--- config.mk ---
export PLATFORM = asap7
export DESIGN_NAME = fp_mult_pipe
export DESIGN_NICKNAME = d
export VERILOG_FILES = /design/src/rtl/fp_mult_pipe.sv
export SDC_FILE = /design/constraint.sdc
export NUM_CORES = 1
export LEC_CHECK = 0
export ABC_AREA = 1
export BUFFER_PORTS_ARGS = -buffer_cell BUFx2_ASAP7_75t_R
export CELL_PAD_IN_SITES_DETAIL_PLACEMENT = 0
export CELL_PAD_IN_SITES_GLOBAL_PLACEMENT = 2
export CORE_AREA = 1 1 22.4 22.6
export CORNER = TC
export DETAILED_ROUTE_END_ITERATION = 8
export DIE_AREA = 0 0 23.4 23.6
export PLACE_DENSITY_LB_ADDON = 0.1
export SKIP_CTS_REPAIR_TIMING = 1
export SLEW_MARGIN = 20
export SYNTH_ARGS = -nofsm -noshare
export SYNTH_HDL_FRONTEND = slang
export SYNTH_SLANG_ARGS = --single-unit
--- constraint.sdc ---
# times in ps, capacitances in fF
create_clock -name clk -period 1350 [get_ports clk]
set_input_delay 135 -clock clk [delete_from_list [all_inputs] [get_ports clk]]
set_output_delay 135 -clock clk [all_outputs]
set_load 0.5 [all_outputs]
--- src/rtl/fp_mult_pipe.sv ---
// -----------------------------------------------------------------------------
// fp_mult_pipe
//
// Pipelined fixed-point multiplier with a valid/ready handshake. Each operation
// is unsigned or two's-complement, selected per operation. The result is in the
// same Q format as the operands and saturates on overflow. The pipeline never
// inserts bubbles. Under backpressure it holds STAGES results.
//
// Parameters:
//   FP_WIDTH  operand/result width in bits
//   FP_FRAC   fractional bits (1..FP_WIDTH-1)
//   STAGES    registered stages (1..4), equal to the latency
//
// Ports:
//   clk        rising-edge clock
//   reset      synchronous, active-high reset
//   in_valid   operand pair a/b/is_signed is valid
//   in_ready   operand pair is accepted this cycle
//   a, b       multiplicand, multiplier
//   is_signed  1 = two's-complement operands, 0 = unsigned
//   out_valid  out/overflow hold a valid result
//   out_ready  consumer accepts the result this cycle
//   out        saturated product
//   overflow   result was saturated (qualified by out_valid)
//
// Optional feature:
//   FP_MULT_ROUND_EN  when defined, rounds half-up (toward +inf) before
//                     saturation. When undefined, the shift truncates
//                     toward -inf and no rounding adder is built.
// -----------------------------------------------------------------------------
module fp_mult_pipe #(
  parameter int FP_WIDTH = 16,
  parameter int FP_FRAC  = 8,
  parameter int STAGES   = 3
) (
  input  logic                clk,
  input  logic                reset,
  input  logic                in_valid,
  output logic                in_ready,
  input  logic [FP_WIDTH-1:0] a,
  input  logic [FP_WIDTH-1:0] b,
  input  logic                is_signed,
  output logic                out_valid,
  input  logic                out_ready,
  output logic [FP_WIDTH-1:0] out,
  output logic                overflow
);

  localparam int W  = FP_WIDTH;
  // One extra bit beyond the 2W-bit product. This keeps the unsigned range,
  // the signed range and the rounding increment in one signed representation.
  localparam int PW = 2 * W + 1;

  localparam logic signed [PW-1:0] UMAX = {{(PW - W){1'b0}}, {W{1'b1}}};
  localparam logic signed [PW-1:0] SMAX = {{(PW - W + 1){1'b0}}, {(W - 1){1'b1}}};
  localparam logic signed [PW-1:0] SMIN = {{(PW - W + 1){1'b1}}, {(W - 1){1'b0}}};
`ifdef FP_MULT_ROUND_EN
  localparam logic signed [PW-1:0] RND  = {{(PW - 1){1'b0}}, 1'b1} << (FP_FRAC - 1);
`endif

  // The operands are extended (sign or zero) to PW bits before the multiply.
  // The true product always fits in PW bits, so the truncated result is exact.
  function automatic logic signed [PW-1:0] mul_full(input logic [W-1:0] x,
                                                    input logic [W-1:0] y,
                                                    input logic         sgn);
    logic signed [PW-1:0] xe;
    logic signed [PW-1:0] ye;
    xe = {{(PW - W){sgn & x[W-1]}}, x};
    ye = {{(PW - W){sgn & y[W-1]}}, y};
    return xe * ye;
  endfunction

  // Returns {overflow, result}. For unsigned operations the extended value is
  // never negative, so the arithmetic shift also acts as the logical shift.
  function automatic logic [W:0] saturate(input logic signed [PW-1:0] p,
                                          input logic                 sgn);
    logic signed [PW-1:0] r;
    logic signed [PW-1:0] sh;
`ifdef FP_MULT_ROUND_EN
    r = p + RND;
`else
    r = p;
`endif
    sh = r >>> FP_FRAC;
    if (sgn) begin
      if (sh > SMAX)      return {1'b1, 1'b0, {(W - 1){1'b1}}};
      else if (sh < SMIN) return {1'b1, 1'b1, {(W - 1){1'b0}}};
      else                return {1'b0, sh[W-1:0]};
    end else begin
      if (sh > UMAX)      return {1'b1, {W{1'b1}}};
      else                return {1'b0, sh[W-1:0]};
    end
  endfunction

  // ---------------------------------------------------------------------------
  // Stage occupancy and advance chain
  // ---------------------------------------------------------------------------
  logic [STAGES-1:0] valid_q;
  logic [STAGES-1:0] valid_d;
  logic [STAGES-1:0] adv;   // stage i loads new contents this cycle
  logic [STAGES-1:0] vin;   // validity of what would enter stage i

  // A stage can accept new contents when it is empty or its contents move on.
  // This ripples from out_ready back to in_ready in one cycle.
  always_comb begin : p_adv
    logic nxt;
    adv = '0;
    nxt = out_ready;
    for (int i = STAGES - 1; i >= 0; i--) begin
      adv[i] = !valid_q[i] || nxt;
      nxt    = adv[i];
    end
  end

  always_comb begin
    vin    = '0;
    vin[0] = in_valid;
    for (int i = 1; i < STAGES; i++) begin
      vin[i] = valid_q[i-1];
    end
  end

  always_comb begin
    valid_d = valid_q;
    for (int i = 0; i < STAGES; i++) begin
      if (adv[i]) valid_d[i] = vin[i];
    end
  end

  always_ff @(posedge clk) begin
    if (reset) valid_q <= '0;
    else       valid_q <= valid_d;
  end

  // ---------------------------------------------------------------------------
  // Datapath: operand register, product register(s), result register
  // ---------------------------------------------------------------------------
  logic signed [PW-1:0] fin_prod;  // full product that enters the last stage
  logic                 fin_sgn;

  if (STAGES == 1) begin : g_s1
    // A single stage multiplies the live inputs directly into the result.
    assign fin_prod = mul_full(a, b, is_signed);
    assign fin_sgn  = is_signed;
  end else begin : g_sn
    logic [W-1:0] a_q;
    logic [W-1:0] b_q;
    logic         s_q;

    always_ff @(posedge clk) begin
      if (reset) begin
        a_q <= '0;
        b_q <= '0;
        s_q <= 1'b0;
      end else if (adv[0] && in_valid) begin
        a_q <= a;
        b_q <= b;
        s_q <= is_signed;
      end
    end

    if (STAGES == 2) begin : g_s2
      assign fin_prod = mul_full(a_q, b_q, s_q);
      assign fin_sgn  = s_q;
    end else begin : g_s3p
      // prod_q[j] belongs to stage j+1. Only the first one multiplies.
      // The remaining ones are plain delay registers.
      localparam int NP = STAGES - 2;
      logic signed [PW-1:0] prod_q [NP];
      logic                 psgn_q [NP];

      always_ff @(posedge clk) begin
        if (reset) begin
          for (int j = 0; j < NP; j++) begin
            prod_q[j] <= '0;
            psgn_q[j] <= 1'b0;
          end
        end else begin
          if (adv[1] && vin[1]) begin
            prod_q[0] <= mul_full(a_q, b_q, s_q);
            psgn_q[0] <= s_q;
          end
          for (int j = 1; j < NP; j++) begin
            if (adv[j+1] && vin[j+1]) begin
              prod_q[j] <= prod_q[j-1];
              psgn_q[j] <= psgn_q[j-1];
            end
          end
        end
      end

      assign fin_prod = prod_q[NP-1];
      assign fin_sgn  = psgn_q[NP-1];
    end
  end

  logic [W:0]   sat_d;
  logic [W-1:0] out_q;
  logic         ovf_q;

  assign sat_d = saturate(fin_prod, fin_sgn);

  // The result register loads only when a real result enters. Under
  // backpressure adv is low, so out and overflow stay put.
  always_ff @(posedge clk) begin
    if (reset) begin
      out_q <= '0;
      ovf_q <= 1'b0;
    end else if (adv[STAGES-1] && vin[STAGES-1]) begin
      out_q <= sat_d[W-1:0];
      ovf_q <= sat_d[W];
    end
  end

  assign in_ready  = adv[0];
  assign out_valid = valid_q[STAGES-1];
  assign out       = out_q;
  assign overflow  = ovf_q;

endmodule

==> impl_metrics.py, run 1 <==
metrics = {
    "sta": {
        "max_freq_mhz": 1010,
        "slew_violations": 0,
        "skew_ps": 3.73,
        "rsz0062_at_grt": "false",
        "timing.final.crit_period_ps": 987,
        "tightest_slew_ps": 236,
        "slew_headroom_pct": 26.2,
        "setup_viol": 0,
        "hold_ws_ps": 52.0,
        "finalHoldViolCount": 0,
        "period_share_pct": 73.1,
        "fin_tns_setup_ps": 0,
        "worst_slack_ps": 363,
    },
    "critical_path": {
        "crit_path_end_kind": "flip-flop",
        "critPathMaxStageDelay_ps": 163,
        "worstPathMaxFanout": 18,
        "path_class": "reg2reg",
        "crit_family": "adder cells",
        "cpMostUsedCell": "FAx1",
        "rr_worst_depth": 19,
        "worstPathRequired_ps": 1396,
        "cp_data_arrival_time_ps": 1033,
        "crit_cells": 19,
        "crit_chain": "NOR2x1, AND2x2, INVx1, FAx1, FAx1, FAx1, FAx1, INVx1, FAx1, INVx1, FAx1, XOR2x2, AND2x2, AND2x2, INVx1, OA21x2, OA21x2, AND2x4, OAI21x1",
        "cp_slowest_cell": "FAx1",
        "start_kind": "flip-flop",
        "path_buf_inv": 4,
    },
    "clock_tree": {
        "clk_latency_ps": 58,
        "clock_path_buffers": 2,
        "clk_pin_slew_worst_paths_ps": 19,
        "cts_buffers": 9,
        "clkSinkCount": 79,
        "root_buffer": "BUFx8",
        "cts_max_level": 3,
        "cts_tree": "built",
    },
    "yosys": {
        "yosysTopAreaCell": "FAx1",
        "synth_cell_type_count": 38,
        "synth_top_area_share_pct": 23.8,
        "ys.flop_type": "DFFHQNx1",
        "yosysWarnings": 1,
        "ys_seq_area_share_pct": 11.6,
        "async_reset_ff_share_pct": 0,
        "synthTopCellsByArea": "FAx1, NOR2x1, DFFHQNx1, XOR2x2, INVx1",
        "syn_area_sq_um": 198,
        "syn-num-nets": 2066,
        "ys_seq_elements": 79,
        "synthMostInstantiatedCell": "INVx1",
        "syn_inst": 1798,
        "avgSynthCellArea_sq_um": 0.110,
        "synth_commonest_cells": "INVx1, NOR2x1, FAx1, XOR2x2, AND2x2",
    },
    "die": {
        "io_pins": 56,
        "die-height_um": 23.6,
        "die_x_um": 23.4,
        "coreArea_sq_um": 455,
        "start_util_pct": 43.5,
        "die_area_sq_um": 552,
        "num_rows": 79,
    },
    "power": {
        "power_density_nw_per_um2": 2060,
        "total_power_mw": 0.417,
        "peakVddDrop_v": 0.00122,
        "leakagePower_nw": 172,
    },
    "final_layout": {
        "layoutNonFillerInstCount": 1951,
        "fin_util_pct": 44.6,
        "syn2layout_area_growth_pct": 2.48,
        "antenna_cells": 0,
        "fin_nets": 2056,
        "area.sequential_sq_um": 23.0,
        "n_fill_cell": 2631,
        "drive_gt1_share_pct": 23.0,
        "final_area_sq_um": 203,
        "multi_input_comb_area_sq_um": 146,
    },
    "global_routing": {
        "track_usage_pct": 10.1,
        "grt_max_degree": 45,
        "grt_first_pass_wirelength_mm": 7.02,
        "grt_pass1_vias": 12500,
        "overflow": 0,
    },
    "run": {
        "cap_viol_max_count": 0,
    },
    "drt": {
        "wire_per_inst_um": 2.30,
        "drtIter0Drc": 285,
        "via_per_inst": 6.68,
        "ant_nets": 0,
        "drcViolationCount": 0,
        "vias": 13000,
        "drt_first_pass_iters": 4,
        "finalWirelength_mm": 4.48,
    },
    "placement": {
        "preCtsSetupSlack_ps": 351,
        "dpl.cell_count": 1935,
        "hpwl_mm": 3.76,
        "globalplace.congestion": 0.581,
        "dpl-instance-area_sq_um": 200,
        "port-buffer-count": 55,
    },
    "outcome": {
        "status": "finished, final reports clean",
    },
    "worst_hold_path": {
        "hold_class": "reg2reg",
        "min_delay_path_depth": 1,
    },
}
## path summary, 6_finish.rpt
check,slack (ps),endpoint,from
worst min-delay path,52,g_sn.g_s3p.prod_q[0][16]$_SDFFCE_PN0P_,g_sn.g_s3p.prod_q[0][16]$_SDFFCE_PN0P_
worst min register to register,52,g_sn.g_s3p.prod_q[0][16]$_SDFFCE_PN0P_,g_sn.g_s3p.prod_q[0][16]$_SDFFCE_PN0P_
worst max register to register,363,g_sn.g_s3p.prod_q[0][31]$_SDFFCE_PN0P_,g_sn.b_q[8]$_SDFFE_PP0P_
worst max-delay path,363,g_sn.g_s3p.prod_q[0][31]$_SDFFCE_PN0P_,g_sn.b_q[8]$_SDFFE_PP0P_
## cell type report
type / count / share of cell area (%)
Clock buffer: 11 / 0.978
Clock inverter: 5 / 0.374
Inverter: 491 / 10.6
Multi-Input combinational cell: 1138 / 71.8
Sequential cell: 79 / 11.4
Tap cell: 158 / 2.27
Timing Repair Buffer: 69 / 2.58
## state kept, by name, summed over array words and instances, names as in the netlist
signal	cells
overflow	1
g_sn.s_q	1
g_sn.a_q	16
out	16
g_sn.g_s3p.prod_q	25
g_sn.g_s3p.psgn_q	1
valid_q	3
g_sn.b_q	16
## metal layers
metal / vias to the layer above / routed length [um] / track usage, %
M1: 4798 / - / -
M2: 7722 / 1930 / 25.4
M3: 486 / 2230 / 20.5
M4: 32 / 283 / 2.10
M5: 0 / 39 / 1.11
M6: 0 / 0 / 0
M7: - / 0 / 0
## power breakdown
| part | switching, mW | internal [mW] |
|---|---|---|
| Sequential | 0.0146 | 0.0801 |
| Clock | 0.0305 | 0.0314 |
| Combinational | 0.145 | 0.115 |
## logic make-up after synthesis
kind of cell	Yosys count	synth area share [%]
XOR/XNOR	151	12.3
flip-flops	79	11.6
AND/OR/NAND/NOR	504	22.9
AO/OA/AOI/OAI	249	14.4
buffers and inverters	581	14.7
adder cells (fa/ha/maj)	234	24.0
## placed cells by master (no fill, tap or decap), types with 39 or more instances in the layout
cell      netlist  layout
DFFHQNx1       79      79
FAx1          231     231
OA211x2        53      53
INVx1         491     491
AO21x1         68      68
AND2x2         96      96
NAND2x1        39      39
XOR2x2        135     135
NOR2x1        295     295
BUFx2          78      55
Note: power is estimated with default switching activity, not from simulation.
==> inputs of run 2 (changes only) <==
- CORE_AREA: 1 1 22.4 22.6 -> 1 1 23.1 23.3
- DIE_AREA: 0 0 23.4 23.6 -> 0 0 24.1 24.3
- clock period: 1350 -> 960 ps (I/O delays scaled with it)
==> run 2 against run 1 <==
  * Sequential cell count stayed put
  * Worst hold slack better by 0.064 ps
  * Cell area increased by 1.6%
  * Largest power group unchanged
  * Highest routed layer unchanged
==> impl_metrics.py, run 2 (same netlist as run 1, synthesis figures left out) <==
metrics = {
    "outcome": {
        "status": "finished, final reports clean",
    },
    "clock_tree": {
        "cts_max_level": 3,
        "clk_latency_ps": 58,
        "cts_buffers": 9,
        "clk_pin_slew_worst_paths_ps": 19,
        "clock_path_buffers": 2,
        "root_buffer": "BUFx8",
        "cts_tree": "built",
        "clkSinkCount": 79,
    },
    "power": {
        "peakVddDrop_v": 0.00231,
        "power_density_nw_per_um2": 2880,
        "leakagePower_nw": 177,
        "total_power_mw": 0.593,
    },
    "final_layout": {
        "n_fill_cell": 2741,
        "regMostFlops": "g_sn.g_s3p.prod_q",
        "drive_gt1_share_pct": 24.2,
        "final_cell_mix": "INVx1, NOR2x1, FAx1",
        "largest_reg_flops": 25,
        "fin_nets": 2086,
        "final_area_sq_um": 206,
        "antenna_cells": 0,
        "mostFrequentLayoutCell": "INVx1",
        "layoutNonFillerInstCount": 1987,
        "fin_util_pct": 42.2,
        "syn2layout_area_growth_pct": 4.13,
    },
    "run": {
        "cap_viol_max_count": 0,
    },
    "placement": {
        "preCtsSetupSlack_ps": 10.1,
        "dpl-instance-area_sq_um": 202,
        "dpl.cell_count": 1966,
        "port-buffer-count": 55,
        "hpwl_mm": 3.95,
        "globalplace.congestion": 0.582,
    },
    "drt": {
        "drcViolationCount": 0,
        "wire_per_inst_um": 2.31,
        "ant_nets": 0,
        "finalWirelength_mm": 4.58,
        "vias": 13100,
        "drt_first_pass_iters": 4,
        "via_per_inst": 6.59,
        "drtIter0Drc": 366,
    },
    "die": {
        "die_area_sq_um": 586,
        "die_x_um": 24.1,
        "coreArea_sq_um": 488,
        "num_rows": 82,
        "die-height_um": 24.3,
        "start_util_pct": 40.6,
        "io_pins": 56,
    },
    "global_routing": {
        "grt_first_pass_wirelength_mm": 7.23,
        "grt_pass1_vias": 12600,
        "track_usage_pct": 9.92,
        "grt_max_degree": 46,
        "overflow": 0,
    },
    "sta": {
        "skew_ps": 3.19,
        "slew_violations": 0,
        "setup_viol": 0,
        "hold_ws_ps": 52.1,
        "timing.final.crit_period_ps": 884,
        "slew_headroom_pct": 45.2,
        "tightest_slew_ps": 175,
        "worst_slack_ps": 76.5,
        "finalHoldViolCount": 0,
        "max_freq_mhz": 1130,
        "rsz0062_at_grt": "false",
        "period_share_pct": 92.0,
        "fin_tns_setup_ps": 0,
    },
    "critical_path": {
        "worstPathRequired_ps": 1006,
        "cp_data_arrival_time_ps": 929,
        "path_buf_inv": 6,
        "path_class": "reg2reg",
        "critPathMaxStageDelay_ps": 98,
        "crit_family": "adder cells",
        "cp_slowest_cell": "DFFHQNx1",
        "start_kind": "flip-flop",
        "crit_chain": "NOR2x1, BUFx3, AND2x2, OR3x1, OAI21x1, AO32x1, INVx1, FAx1, INVx1, FAx1, FAx1, INVx1, FAx1, INVx1, FAx1, XOR2x2, AND2x2, AND2x2, INVx1, OA21x2, OA21x2, OAI21x1, OAI21x1",
        "worstPathMaxFanout": 15,
        "crit_path_end_kind": "flip-flop",
    },
    "worst_hold_path": {
        "hold_class": "reg2reg",
    },
}
run 2: cell types whose count changed in the layout (fill, tap and decap cells not counted), sizes merged:
cell  delta
BUF     +30
run 2: routing by layer:
metal / wire (um) / part of all wire (%) / vias up / track usage (%)
M7: 0 / 0 / - / 0
M3: 2280 / 50 / 504 / 20.1
M6: 0 / 0 / 0 / 0
M2: 1950 / 43 / 7679 / 24.8
M5: 41 / 0.89 / 0 / 1.12
M1: - / - / 4867 / -
M4: 305 / 6.7 / 44 / 2.17
run 2: worst register-to-register path: stages, from the launching register on:
cell      delay [ps]
DFFHQNx1          98
NOR2x1            56
BUFx3             42
AND2x2            33
OR3x1             31
OAI21x1           12
AO32x1            28
INVx1             14
FAx1              52
INVx1             19
FAx1              69
FAx1              72
INVx1             25
FAx1              53
INVx1             17
FAx1              68
XOR2x2            52
AND2x2            29
AND2x2            20
INVx1             10
OA21x2            21
OA21x2            24
OAI21x1           11
OAI21x1           16
run 2: final timing paths:
check / slack [ps] / from / cells after the start / end
worst max-delay path: 76 / g_sn.s_q$_SDFFE_PP0P_ / 23 / g_sn.g_s3p.prod_q[0][31]$_SDFFCE_PN0P_
worst min-delay path: 52 / g_sn.g_s3p.prod_q[0][16]$_SDFFCE_PN0P_ / 1 / g_sn.g_s3p.prod_q[0][16]$_SDFFCE_PN0P_
worst max register to register: 76 / g_sn.s_q$_SDFFE_PP0P_ / 23 / g_sn.g_s3p.prod_q[0][31]$_SDFFCE_PN0P_
worst min register to register: 52 / g_sn.g_s3p.prod_q[0][16]$_SDFFCE_PN0P_ / 1 / g_sn.g_s3p.prod_q[0][16]$_SDFFCE_PN0P_
run 2: layout make-up:
type / count / area, sq um / share of cell area, %
timing repair buffer: 99 / 8.09 / 3.93
sequential: 79 / 23.0 / 11.2
clock buffer: 11 / 2.22 / 1.08
tap: 164 / 4.78 / 2.32
multi-input combinational: 1138 / 146 / 70.7
inverter: 491 / 21.5 / 10.4
clock inverter: 5 / 0.758 / 0.368
run 2: where the power goes:
part	internal (mW)	switching, mW	leakage [nW]
Combinational	0.164	0.211	155
Clock	0.0502	0.0423	3.86
Sequential	0.113	0.0125	17.7
Total	0.326	0.266	177
